[src/rtl/mem_slot_scheduler.sv]
// mem_slot_scheduler
// Generates the 8 MHz phase enables and the video / CPU / extra bus cycle
// pattern, and shares the extra cycle among NUM_EXT DMA clients through a
// req/ack handshake.
//
// Ports:
//   clk             system clock (4x CPU clock)
//   _reset          asynchronous active-low reset
//   cpuAddr         CPU address
//   videoAddr       video fetch address
//   ext_req         per-client level request, bit i = client i
//   ext_addr        packed client addresses, client i at [i*ADDR_W +: ADDR_W]
//   clk8_en_p/n     one-clk enables at busPhase 3 / 1
//   memoryLatch     high while busPhase == 3
//   busCycle        current bus cycle (0 video, 1/3 CPU, 2 extra)
//   *BusControl     cycle owner flags
//   ext_ack         one-hot grant, high for the whole granted extra cycle
//   ext_done        one-clk pulse on the latch clk of the granted extra cycle
//   ext_grant_idx   index of the current/last granted client
//   memoryAddr      muxed memory address
module mem_slot_scheduler #(
  parameter int ADDR_W         = 22,
  parameter int NUM_EXT        = 4,
  parameter int FIXED_ROTATION = 0
) (
  input  logic                      clk,
  input  logic                      _reset,
  input  logic [ADDR_W-1:0]         cpuAddr,
  input  logic [ADDR_W-1:0]         videoAddr,
  input  logic [NUM_EXT-1:0]        ext_req,
  input  logic [NUM_EXT*ADDR_W-1:0] ext_addr,
  output logic                      clk8_en_p,
  output logic                      clk8_en_n,
  output logic                      memoryLatch,
  output logic [1:0]                busCycle,
  output logic                      videoBusControl,
  output logic                      cpuBusControl,
  output logic                      extraBusControl,
  output logic [NUM_EXT-1:0]        ext_ack,
  output logic [NUM_EXT-1:0]        ext_done,
  output logic [2:0]                ext_grant_idx,
  output logic [ADDR_W-1:0]         memoryAddr
);

  logic [1:0]         r_busPhase;
  logic [1:0]         r_busCycle;
  logic               r_grantValid;
  logic [2:0]         r_grantIdx;
  logic [2:0]         r_lastIdx;
  logic [2:0]         r_rotCnt;

  logic               w_decide;
  logic               w_rrFound;
  logic [2:0]         w_rrIdx;
  logic [3:0]         w_cand;
  logic [2:0]         w_rotNext;
  logic [NUM_EXT-1:0] w_ack;

  // The arbitration decision is taken on the last clk of the first CPU cycle,
  // so the winner is stable for the whole following extra cycle.
  assign w_decide = (r_busCycle == 2'd1) && (r_busPhase == 2'd3);

  // Round-robin search: walk the clients starting just after the last
  // winner, wrapping modulo NUM_EXT (not modulo 8), first requester wins.
  // last+k stays below 2*NUM_EXT, so a single subtract performs the wrap.
  always_comb begin
    w_rrFound = 1'b0;
    w_rrIdx   = '0;
    w_cand    = '0;
    for (int k = 1; k <= NUM_EXT; k++) begin
      w_cand = {1'b0, r_lastIdx} + 4'(k);
      if (w_cand >= 4'(NUM_EXT)) begin
        w_cand = w_cand - 4'(NUM_EXT);
      end
      for (int j = 0; j < NUM_EXT; j++) begin
        if (!w_rrFound && (w_cand == 4'(j)) && ext_req[j]) begin
          w_rrFound = 1'b1;
          w_rrIdx   = 3'(j);
        end
      end
    end
  end

  assign w_rotNext = (r_rotCnt == 3'(NUM_EXT - 1)) ? 3'd0 : r_rotCnt + 3'd1;

  // Bus sequencer and grant registers. An idle round-robin window keeps
  // the last winner so fairness is not disturbed by empty slots.
  always_ff @(posedge clk or negedge _reset) begin
    if (!_reset) begin
      r_busPhase   <= 2'd0;
      r_busCycle   <= 2'd0;
      r_grantValid <= 1'b0;
      r_grantIdx   <= 3'd0;
      r_lastIdx    <= 3'(NUM_EXT - 1);
      r_rotCnt     <= 3'(NUM_EXT - 1);
    end else begin
      r_busPhase <= r_busPhase + 2'd1;
      if (r_busPhase == 2'd3) begin
        r_busCycle <= r_busCycle + 2'd1;
      end
      if (w_decide) begin
        if (FIXED_ROTATION != 0) begin
          r_rotCnt     <= w_rotNext;
          r_grantValid <= 1'b1;
          r_grantIdx   <= w_rotNext;
        end else begin
          r_grantValid <= w_rrFound;
          if (w_rrFound) begin
            r_grantIdx <= w_rrIdx;
            r_lastIdx  <= w_rrIdx;
          end
        end
      end
    end
  end

  assign busCycle        = r_busCycle;
  assign clk8_en_p       = (r_busPhase == 2'd3);
  assign clk8_en_n       = (r_busPhase == 2'd1);
  assign memoryLatch     = (r_busPhase == 2'd3);
  assign videoBusControl = (r_busCycle == 2'd0);
  assign cpuBusControl   = r_busCycle[0];
  assign extraBusControl = (r_busCycle == 2'd2);
  assign ext_grant_idx   = r_grantIdx;

  // One-hot acknowledge decoded from registered state only.
  always_comb begin
    w_ack = '0;
    for (int i = 0; i < NUM_EXT; i++) begin
      w_ack[i] = extraBusControl && r_grantValid && (r_grantIdx == 3'(i));
    end
  end

  assign ext_ack  = w_ack;
  assign ext_done = w_ack & {NUM_EXT{memoryLatch}};

  // Address mux: a granted DMA client beats video, video beats CPU.
  always_comb begin
    memoryAddr = videoBusControl ? videoAddr : cpuAddr;
    for (int i = 0; i < NUM_EXT; i++) begin
      if (w_ack[i]) begin
        memoryAddr = ext_addr[i*ADDR_W +: ADDR_W];
      end
    end
  end

endmodule

[config.mk]
export PLATFORM = asap7
export DESIGN_NAME = mem_slot_scheduler
export DESIGN_NICKNAME = d
export VERILOG_FILES = /design/src/rtl/mem_slot_scheduler.sv
export SDC_FILE = /design/constraint.sdc
export NUM_CORES = 1
export LEC_CHECK = 0
export BUFFER_PORTS_ARGS = -buffer_cell BUFx2_ASAP7_75t_R
export CAP_MARGIN = 20
export CORE_ASPECT_RATIO = 0.6
export CORE_MARGIN = 1
export CORE_UTILIZATION = 37
export CORNER = TC
export DETAILED_ROUTE_END_ITERATION = 8
export GPL_ROUTABILITY_DRIVEN = 0
export PLACE_DENSITY = 0.79
export SYNTH_ARGS = -nofsm -noshare
export SYNTH_HDL_FRONTEND = slang
export SYNTH_SLANG_ARGS = --single-unit
[constraint.sdc]
# times in ps, capacitances in fF
create_clock -name clk -period 240 [get_ports clk]
set_input_delay 12 -clock clk [delete_from_list [all_inputs] [get_ports clk]]
set_output_delay 12 -clock clk [all_outputs]
set_load 5 [all_outputs]
Yosys cells after proc, flatten, opt, wreduce, memory -nomap -nowiden --
Index checks and enable logic that the tools add are counted.
Word-level totals: bits in registers 11, output and inout bits 41, word-level logic and storage cells 138
Cells by class: $add $sub $neg 10, $lt $le $gt $ge 4, eq/ne operators 19, muxes and demuxes 40, bitwise logic cells 1, reductions and logical operators 59
Operators with widths (number):
- 2-to-1 mux 22 bit | 5
- 2-to-1 mux 3 bit | 14
- logical AND 1 bit | 37
- equality test 4 x 2 -> 1 bit (second input constant) | 8
- 2-to-1 mux 1 bit | 17
- equality test 4 x 1 -> 1 bit (second input constant) | 4
- >= comparator 4 x 3 -> 1 bit (second input constant) | 4
- zero test 4 bit | 4
- 2-to-1 mux 4 bit | 4
- subtractor 4 x 3 -> 4 bit (second input constant) | 4
- zero test 1 bit | 15
- adder 3 x 2 -> 4 bit (second input constant) | 2
- equality test 3 x 2 -> 1 bit (second input constant) | 2
- adder 2 x 1 -> 2 bit (second input constant) | 2
- adder 3 x 1 -> 4 bit (second input constant) | 1
- adder 3 x 3 -> 4 bit (second input constant) | 1
- bitwise AND 4 bit | 1
- equality test 2 x 1 -> 1 bit (second input constant) | 2
- equality test 2 bit (second input constant) | 2
- equality test 3 x 1 -> 1 bit (second input constant) | 1
- zero test 3 bit | 1
- zero test 2 bit | 1
- AND reduction 2 bit | 1

Longest topological paths before layout --
Gate-level depths: netlist (run 1).
word-level depth 67, depth in mapped cells 7, gate-level depth less buffers 5

Worst setup path after synthesis (run 1) --
No wires, ideal clock.
kind register to output, from register r_grantIdx[1], in the netlist ext_grant_idx[1], to output port memoryAddr[4], arrival time 254.6 ps, required time 228.0 ps, path slack -26.6 ps, cell stages (with the launch flop) 7, buffers on the path 1, cells stage by stage DFFASRHQNx1 INVx2 OR3x1 BUFx3 AND3x1 OR3x1 AO32x1
On the way: word-level cells in the longest chain between the ends 6, elaborated cells on any way between the ends 12, those cells by class eq/ne: 3; mux: 4; reduce/logical: 5
Ends and longest elaborated chain:
- start: declaration | RTL line 48 | logic [2:0] r_grantIdx;
- start signal: assignment | RTL line 105 | r_grantIdx <= w_rotNext;
- start signal: assignment | RTL line 109 | r_grantIdx <= w_rrIdx;
- zero test 3 bit | RTL line 130 | w_ack[i] = extraBusControl && r_grantValid && (r_grantIdx == 3'(i));
- logical AND 1 bit | RTL line 130
- 2-to-1 mux 22 bit (3 in series) | RTL line 141 | if (w_ack[i]) begin
- 2-to-1 mux 22 bit * | RTL line 141
- end: declaration | RTL line 42 | output logic [ADDR_W-1:0] memoryAddr
Mark *: on every way between the ends. The rest lies on a longest branch, timed or not.

Final worst setup path (run 1) --
from register r_grantIdx[0], in the netlist ext_grant_idx[0], to output port memoryAddr[20]
Same word-level chain as after synthesis.

==> metrics.cfg, run 1 <==
[outcome]
outcome = complete, but fails checks
violations = negative setup slack

[drt]
first_pass_iters = 3
drt_iter0_drc = 35
finalWirelength_um = 1202
drtAntennaViolNets = 0
num_vias = 3795
route.detailed.drc = 0
wire_per_inst_um = 2.277
viasPerCell = 7.188

[min_path]
min-delay-path-class = primary input to asynchronous set/reset pin

[sta]
final_hold_viol_count = 0
period_needed_ps = 335.5
finalClockSkew_ps = 1.614
max_slew_margin_pct = 81.63
setup_viol = 36
rsz0062_at_grt = true
tightest_slew_ps = 58.77
fmax_ghz = 2.981
setup_slack_ps = -95.46
period_share_pct = 139.8
slew_violations = 0

[worst_setup_path]
worstPathArrival_ps = 323
r2r_end = r_lastIdx[1]
startpoint_type = flip-flop
path_max_fanout = 5
required_ps = 228
endpoint_kind = primary output
criticalPathCategory = flip-flop to primary output
rrSetupSlack_ps = -24
r2r-start = busCycle[0]
ff2ff_path_depth = 6

[floorplanning]
fp.dieW_um = 13.02
num_rows = 24
die_area_um2 = 112.2
ios = 179
start_util_pct = 37.97
die_h_um = 8.613
coreArea_um2 = 71.03

[yosys]
synth.area.top_cells = AO21x1 13%, DFFASRHQNx1 13%, AND3x1 11%
synth_area_per_cell_um2 = 0.1062
yosysSeqAreaShare_pct = 12.65
syn-instance-count = 254
synth-seq-cells = 9
syn_area_um2 = 26.97
yosys.area.top_type_share_pct = 12.65
synth.distinct_cells = 33
ys_warn_count = 1
yosysTopAreaCell = AO21x1

[grt]
first_global_vias = 3562
grt_pass1_wl_um = 1770
grt_max_degree = 21
grt_overflow = 0
grt_usage_pct = 12.20

[pwr]
powerDensity_nw_per_um2 = 6057
p_leak_nw = 59.00
p_total_mw = 0.3102
ir_drop_mv = 2.233

[final_layout]
utilization_pct = 72.11
diodes = 0
fin_cells = 528
drive_above_1_share_pct = 67.92
fin_area_um2 = 51.22
final_nets = 619
syn_to_final_growth_pct = 89.89

[placed_design]
placed_cells = 494
place.port_buffers = 177
dp_hpwl_um = 904.3
dpl_cell_area_um2 = 42.95

[clock_network]
worstSkewPairLatency_ps = 48
htreeDepth = 1
max-clock-path-buffers = 2
cts_tree = done
clock_tree.root_cell = BUFx4
cts.sinks = 9
clkTransAtPathRegs_ps = 15
numCtsBuffers = 3

[run]
drv_cap = 0

==> stage by stage <==
stage | hold slack (ps) | worst slack [ps] | setup TNS [ps]
2_1_floorplan | -14.67 | -26.08 | -420.8
3_3_place_gp | 14.42 | -43.87 | -873.4
3_5_place_dp | 14.74 | -43.49 | -904.2
4_1_cts | 8.869 | -90.62 | -2166
5_1_grt | 9.503 | -100.9 | -2693
6_report | 8.117 | -95.46 | -2487
==> metal layers <==
| metal | wire (um) | vias to the layer above | GRT usage [%] |
|---|---|---|---|
| M2 | 379 | 1877 | 26.76 |
| M3 | 498 | 430 | 21.24 |
| M6 | 0 | 0 | 0 |
| M4 | 253 | 87 | 7.589 |
| M5 | 71 | 2 | 4.472 |
| M1 | - | 1399 | - |
| M7 | 0 | - | 0 |
==> final cells by class <==
type                            instances  area [um2]
Clock buffer                            4      0.5103
Multi-Input combinational cell        205       21.56
Timing Repair Buffer                  242       23.30
Sequential cell                         9       3.412
Fill cell                             330       19.81
Inverter                               10      0.5978
Tie cell                               10      0.4374
Tap cell                               48       1.400
==> state kept, by name (all words and copies together) (netlist names) <==
signal,flops
busCycle,2
r_grantValid,1
ext_grant_idx,2
r_lastIdx,2
r_busPhase,2
==> critical path, stage by stage, from the launching register on <==
cell and delay, ps:
DFFASRHQNx1 62, BUFx3 30, BUFx6f 23, AND2x4 19, AO21x1 20, AO32x1 31
OR3x1 30, AO32x2 37, BUFx6f 21
==> synth_stat cells <==
cell type,count
TIELOx1,1
INVx1,7
BUFx6f,3
OA21x2,9
OR2x2,9
AO32x2,9
OA211x2,1
NOR2x1,2
TIEHIx1,1
XOR2x2,1
AND3x1,34
AND2x4,1
BUFx3,3
DFFASRHQNx1,9
BUFx12f,1
NAND2x1,12
AND4x1,2
AO221x1,2
XNOR2x2,2
OR4x1,2
OR3x1,19
OAI21x1,10
AND4x2,2
AOI21x1,2
INVx2,2
AND2x2,20
BUFx2,21
AO32x1,19
AO21x1,39
NAND3x1,1
AO221x2,6
BUFx4f,1
INVx6,1
==> cells by family (layout without fill, tap and decap cells) <==
logic type	after synthesis	in the layout	synth area share (%)
and+or+nand+nor	104	105	34.65
DFF	9	9	12.65
buffers and inverters	39	256	11.68
xor gates and xnor gates	3	3	1.784
other	2	10	0.3243
AOI/OAI and AO/OA	97	97	38.92
==> worst max-delay path by stage <==
stage	endpoint	startpoint	slack [ps]	depth (start not counted)
global route	memoryAddr[12]	ext_grant_idx[0]	-101	8
CTS	memoryAddr[10]	ext_grant_idx[0]	-91	8
global placement	memoryAddr[12]	ext_grant_idx[0]	-44	7
floorplan	memoryAddr[16]	ext_grant_idx[1]	-26	6
detailed placement	memoryAddr[12]	ext_grant_idx[0]	-43	7
finish	memoryAddr[20]	ext_grant_idx[0]	-95	8
==> power breakdown <==
group	leakage, nW	total (mW)	switching, mW	internal (mW)
Sequential	1.58	0.0416	0.00350	0.0381
Combinational	56.8	0.211	0.0889	0.122
Clock	0.665	0.0577	0.0179	0.0398
==> cell usage in the layout, fill, tap and decap left out, types with 3 or more instances in the layout <==
master and n:
DFFASRHQNx1 9, OR3x1 19, AND2x4 11, NAND2x2 4
OAI21x1 10, AO32x1 14, AO32x2 14, BUFx2 148
NAND2x1 8, BUFx4 3, TIEHIx1 9, BUFx6f 52
AND3x1 32, BUFx12f 7, AO221x2 8, INVx2 4
OA21x2 9, AO21x1 39, AND2x2 11, OR2x2 9
INVx1 4, BUFx3 34
==> repair_timing <==
item / 4_1_cts / 5_1_grt
setup endpoints to repair: 36 / 37
setup buffers: 12 / 8
hold endpoints to repair: 9 / 0
gates resized for setup: 115 / 31
pin swaps: 39 / 19
hold buffers: 3 / 0
gates cloned: 4 / 3
Power figures use the tool's default switching activity.
==> run 2, diff against run 1 <==
- CORE_MARGIN: 1 -> 0.5
==> run 2 against run 1 <==
  * The run still ends with negative setup slack unresolved
  * Flip-flop and latch count unchanged
  * Cell area shrank 9.1%
  * Die area is 18% lower
  * Clock-buffer cell count is the same
  * Cell count decreased by 3.0%
  * Combinational power is 15% lower
  * Clock skew is essentially flat
  * Largest cell class is now multi-input gates
==> metrics.cfg, run 2 (synthesis results as in run 1) <==
[outcome]
outcome = complete, but fails checks
violations = negative setup slack

[pwr]
p_leak_nw = 49.54  ; -16%
powerDensity_nw_per_um2 = 5658  ; -6.6%
clkPwrFrac_pct = 16.0  ; -2.6 points
pwr-share-comb_pct = 68.1  ; about the same
p_sw_share_pct = 38.01  ; +2.4 points
p_sw_mw = 0.1002  ; -9.2%
ir_drop_mv = 2.167  ; -2.9%
p_seq_share_pct = 15.9  ; +2.5 points
p_int_mw = 0.1633  ; -18%

[floorplanning]
num_rows = 24  ; unchanged
ios = 179  ; unchanged
fp.dieW_um = 12.02  ; -7.7%
start_util_pct = 37.97  ; unchanged
die_h_um = 7.613  ; -12%
die_area_um2 = 91.52  ; -18%
coreArea_um2 = 71.03  ; unchanged

[sta]
setup_tns_ps = -2308  ; +179.8 ps
period_needed_ps = 335.8  ; +0.3033 ps
tightest_slew_ps = 59.42  ; +0.6543 ps
final_hold_viol_count = 0  ; unchanged
finalClockSkew_ps = 1.575  ; -0.03920 ps
setup_slack_ps = -95.77  ; -0.3033 ps
slew_violations = 0  ; unchanged
period_share_pct = 139.9  ; about the same
fmax_ghz = 2.978  ; about the same
fin_hold_ws_ps = 8.641  ; +0.5243 ps
max_slew_margin_pct = 81.43  ; -0.20 points
setup_viol = 33  ; -8.3%
rsz0062_at_grt = true

[drt]
wl_m3_um = 434  ; -13%
route.detailed.drc = 0  ; unchanged
drtAntennaViolNets = 0  ; unchanged
drt_iter0_drc = 84  ; +140%
wire_per_inst_um = 2.025  ; -11%
num_vias = 3584  ; -5.6%
drt-m2-wl_um = 367  ; -3.2%
first_pass_iters = 4  ; +1
finalWirelength_um = 1037  ; -14%
viasPerCell = 7.000  ; -2.6%
routed-wl-m4_um = 177  ; -30%

[final_layout]
register_area_um2 = 3.412  ; unchanged
syn_to_final_growth_pct = 72.65
final_cell_mix = 162 x BUFx2, 39 x AO21x1, 35 x BUFx3
final_common_cell = BUFx2
fill_cells = 398  ; +21%
multi_input_area_um2 = 21.00  ; -2.6%
fin_area_um2 = 46.57  ; -9.1%
diodes = 0  ; unchanged
drive_above_1_share_pct = 66.38  ; -1.5 points
final_nets = 603  ; -2.6%

[clock_network]
worstSkewPairLatency_ps = 47  ; about the same
clkTransAtPathRegs_ps = 14  ; about the same
htreeDepth = 1  ; unchanged
cts_tree = done
max-clock-path-buffers = 2  ; unchanged
numCtsBuffers = 3  ; unchanged
clock_tree.root_cell = BUFx4
cts.sinks = 9  ; unchanged

[min_path]
min-delay-path-class = primary input to flip-flop
holdPathEnd = ext_grant_idx[1]
hold-path-cell-count = 4
min-delay-start = ext_req[2]

[grt]
grt_use_m2_pct = 32.10  ; +5.3 points
first_global_vias = 3445  ; -3.3%
grt_max_degree = 21  ; unchanged
grt_usage_pct = 13.34  ; +1.1 points
grt.m3_usage_pct = 23.45  ; +2.2 points
grt_use_m4_pct = 5.297  ; -2.3 points
grt_overflow = 0  ; unchanged
grt_busiest_layer = M2
grt_pass1_wl_um = 1596  ; -9.8%

[worst_setup_path]
startpoint_type = flip-flop
ff2ff_path_depth = 6  ; unchanged
worstPathArrival_ps = 324  ; about the same
rrSetupSlack_ps = -7  ; +17 ps
required_ps = 228  ; about the same
r2r-start = busCycle[0]
endpoint_kind = primary output
r2r_end = r_lastIdx[1]
criticalPathCategory = flip-flop to primary output
path_max_fanout = 14  ; +9

[placed_design]
place.port_buffers = 177  ; unchanged
dp_hpwl_um = 826  ; -8.7%
dpl_cell_area_um2 = 42.57  ; -0.88%

[run]
drv_cap = 0  ; unchanged

## run 2: cell types whose count changed in the layout (fill, tap and decap cells not counted), sizes merged
cell	delta
BUF	-16
## run 2: worst max-delay path by stage
stage	end	slack, ps	startpoint	depth (start not counted)
global route	memoryAddr[11]	-101	ext_grant_idx[0]	7
detailed placement	memoryAddr[15]	-48	ext_grant_idx[0]	8
CTS	memoryAddr[15]	-93	ext_grant_idx[0]	8
global placement	memoryAddr[15]	-46	ext_grant_idx[0]	8
floorplan	memoryAddr[16]	-26	ext_grant_idx[1]	6
finish	memoryAddr[12]	-96	ext_grant_idx[0]	7
## run 2: what timing repair did
action / CTS / global route
hold buffers: 3 / 0
pin swaps: 12 / 4
cloned: 3 / 1
setup buffers: 6 / 3
hold endpoints to repair: 9 / 0
endpoints found under the setup margin: 32 / 36
gates resized for setup: 54 / 22
## run 2: per-layer routing
metal / vias to the layer above / part of all wire, %
M3: 397 / 42
M6: 0 / 0
M7: - / 0
M5: 0 / 5.5
M1: 1367 / -
M4: 98 / 17
M2: 1722 / 35
## run 2: per-stage QoR
step | power, mW | instances | setup WS [ps] | utilization (%)
after detailed placement | 0.2083 | 493 | -48.16 | 59.93
after floorplan | 0.1415 | 262 | -26.08 | -
after global placement | 0.2068 | 493 | -46.06 | 59.93
final | 0.2635 | 512 | -95.77 | 65.56
after global routing | 0.2710 | 512 | -101.4 | 65.56
after CTS | 0.2598 | 509 | -92.60 | 64.27
## run 2: worst max-delay path: stages (launching register included)
cell	delay, ps
DFFASRHQNx1	65
BUFx3	35
AND2x2	25
AO21x1	21
AO32x1	30
OR3x1	32
AO32x2	37
BUFx2	28
## run 2: power groups by stage
stage               combinational [mW]  clock, mW  sequential [mW]
global route                     0.185     0.0438           0.0419
detailed placement               0.166          0           0.0424
CTS                              0.176     0.0421           0.0416
floorplan                       0.0981          0           0.0435
global placement                 0.165          0           0.0422
finish                           0.179     0.0423           0.0418
## run 2: cell type report
cell class                      count  area share, %
Timing Repair Buffer              226          41.55
Multi-Input combinational cell    205          45.08
Clock buffer                        4         0.8140
Sequential cell                     9          7.326
Tie cell                           10         0.9393
Tap cell                           48          3.006
Inverter                           10          1.284
==> run 3, diff against run 2 <==
- CORE_UTILIZATION: 37 -> 38
- CTS_BUF_LIST: not set -> BUFx2_ASAP7_75t_R
- PLACE_DENSITY: 0.79 -> 0.81
==> run 3 against run 2 <==
  * First-iteration DRC count is 2.4% lower
  * Critical path depth grew 1
  * Core utilization increased by 3.6 points
  * Routed wire length rose by 0.68%
  * Clock power decreased by 24%
  * Combinational power is 2% higher
  * The run still ends with negative setup slack unresolved
  * Highest routed layer unchanged
==> metrics.cfg, run 3 (synthesis results as in run 1) <==
[outcome]
outcome = complete, but fails checks
violations = negative setup slack

[clock_network]
cts.sinks = 9  ; unchanged
max-clock-path-buffers = 2  ; unchanged
htreeDepth = 1  ; unchanged
numCtsBuffers = 3  ; unchanged
cts_tree = done
clkTransAtPathRegs_ps = 18  ; +3 ps
clock_tree.root_cell = BUFx2
worstSkewPairLatency_ps = 39  ; -8 ps

[worst_setup_path]
crit_buf_inv = 4  ; +2
endpoint_kind = primary output
cp_cell_sequence = BUFx6f -> INVx6 -> AND4x2 -> BUFx6f -> AO32x1 -> OR3x1 -> AO32x2 -> BUFx6f
crit_family = buffers and inverters
criticalPathCategory = flip-flop to primary output
cpPeakStageDelay_ps = 62  ; -3 ps
crit_top_cell = BUFx6f
path_max_fanout = 11  ; -3
required_ps = 228  ; about the same
rrSetupSlack_ps = -18  ; -11 ps
startpoint_type = flip-flop
crit_path_top_delay_cell = DFFASRHQNx1
worstPathArrival_ps = 305  ; -19 ps

[final_layout]
utilization_pct = 69.21  ; +3.6 points
final_cell_mix = 153 x BUFx2, 46 x BUFx6f, 39 x AO21x1
syn_to_final_growth_pct = 79.57
fin_cells = 516  ; +0.78%
diodes = 0  ; unchanged
drive_above_1_share_pct = 66.67  ; +0.29 points
final_nets = 607  ; +0.66%
final_common_cell = BUFx2

[sta]
setup_viol = 34  ; +3.0%
finalClockSkew_ps = 2.292  ; +0.7171 ps
period_needed_ps = 316.8  ; -18.95 ps
fmax_ghz = 3.156  ; +6.0%
period_share_pct = 132.0  ; -7.9 points
setup_slack_ps = -76.81  ; +18.95 ps
tightest_slew_ps = 57.43  ; -1.997 ps
rsz0062_at_grt = true
fin_hold_ws_ps = 15.98  ; +7.335 ps
slew_violations = 0  ; unchanged
max_slew_margin_pct = 82.05  ; +0.62 points
final_hold_viol_count = 0  ; unchanged

[drt]
drt_iter0_drc = 82  ; -2.4%
wire_per_inst_um = 2.023  ; -0.11%
drtAntennaViolNets = 0  ; unchanged
finalWirelength_um = 1044  ; +0.68%
route.detailed.drc = 0  ; unchanged
num_vias = 3616  ; +0.89%
first_pass_iters = 4  ; unchanged
viasPerCell = 7.008  ; +0.11%

[floorplanning]
num_rows = 24  ; unchanged
die_h_um = 7.526  ; -1.1%
ios = 179  ; unchanged
coreArea_um2 = 69.98  ; -1.5%
start_util_pct = 38.54  ; +0.57 points
die_area_um2 = 89.38  ; -2.3%
fp.dieW_um = 11.88  ; -1.2%

[placed_design]
place.port_buffers = 177  ; unchanged
dp_hpwl_um = 800  ; -3.1%
placed_cells = 491  ; -0.41%

[pwr]
powerDensity_nw_per_um2 = 5296  ; -6.4%
p_leak_nw = 53.85  ; +8.7%
p_total_mw = 0.2565  ; -2.6%
ir_drop_mv = 2.077  ; -4.2%

[grt]
first_global_vias = 3523  ; +2.3%
grt_max_degree = 25  ; +19%
grt_overflow = 0  ; unchanged
grt_usage_pct = 13.74  ; +0.40 points
grt_pass1_wl_um = 1588  ; -0.50%

[min_path]
min-delay-path-class = primary input to asynchronous set/reset pin

[run]
drv_cap = 0  ; unchanged

==> run 3: area by class of cell <==
cell class | instances | area [um2]
flip-flops and latches | 9 | 3.412
inverters | 10 | 0.6124
multi-input cells | 205 | 21.10
well taps | 48 | 1.400
fillers | 377 | 21.55
clock buffers | 4 | 0.2916
tie cells | 10 | 0.4374
repair buffers | 230 | 21.18
==> run 3: worst min-delay path: cells and delay by family <==
| kind | cells | cell delay (ps) |
|---|---|---|
| buffers and inverters | 4 | 74 |
==> run 3: repair_timing <==
item	CTS	global route
cloned	1	2
endpoints found under the hold margin	9	0
hold buffers	3	0
pin swaps	12	1
endpoints found under the setup margin	37	36
setup buffers	10	5
resized for setup	108	19
==> run 3: per-layer routing <==
layer	vias up	routed length (um)	track usage [%]
M1	1375	-	-
M2	1773	348	31.21
M3	374	458	26.38
M4	94	185	5.495
M5	0	52	3.614
M6	0	0	0
M7	-	0	0
==> run 3: where the power goes <==
| part | switching (mW) | internal (mW) | total [mW] | leakage, nW |
|---|---|---|---|---|
| Combinational | 0.0813 | 0.101 | 0.183 | 52.0 |
| Clock | 0.0154 | 0.0168 | 0.0322 | 0.273 |
| Sequential | 0.00367 | 0.0380 | 0.0417 | 1.58 |
| Total | 0.100 | 0.156 | 0.256 | 53.9 |
==> run 3: path summary, 6_finish.rpt <==
kind                          startpoint  depth (start not counted)               end
min reg2reg                r_busPhase[0]                          0     r_busPhase[0]
max                          busCycle[1]                          8    memoryAddr[15]
max in group asynchronous         _reset                          4      r_lastIdx[1]
max reg2reg                  busCycle[0]                          6      r_lastIdx[1]
min in group clk              ext_req[2]                          4  ext_grant_idx[1]
min                               _reset                          4     r_busPhase[1]
==> run 3: stage by stage <==
stage | setup TNS, ps | instance area, um2 | setup WS, ps
floorplan | -420.8 | 27.64 | -26.08
global route | -2232 | 48.43 | -84.32
CTS | -1812 | 46.93 | -74.88
detailed placement | -993.5 | 42.46 | -43.91
finish | -1962 | 48.43 | -76.81
global placement | -942.9 | 42.46 | -43.54
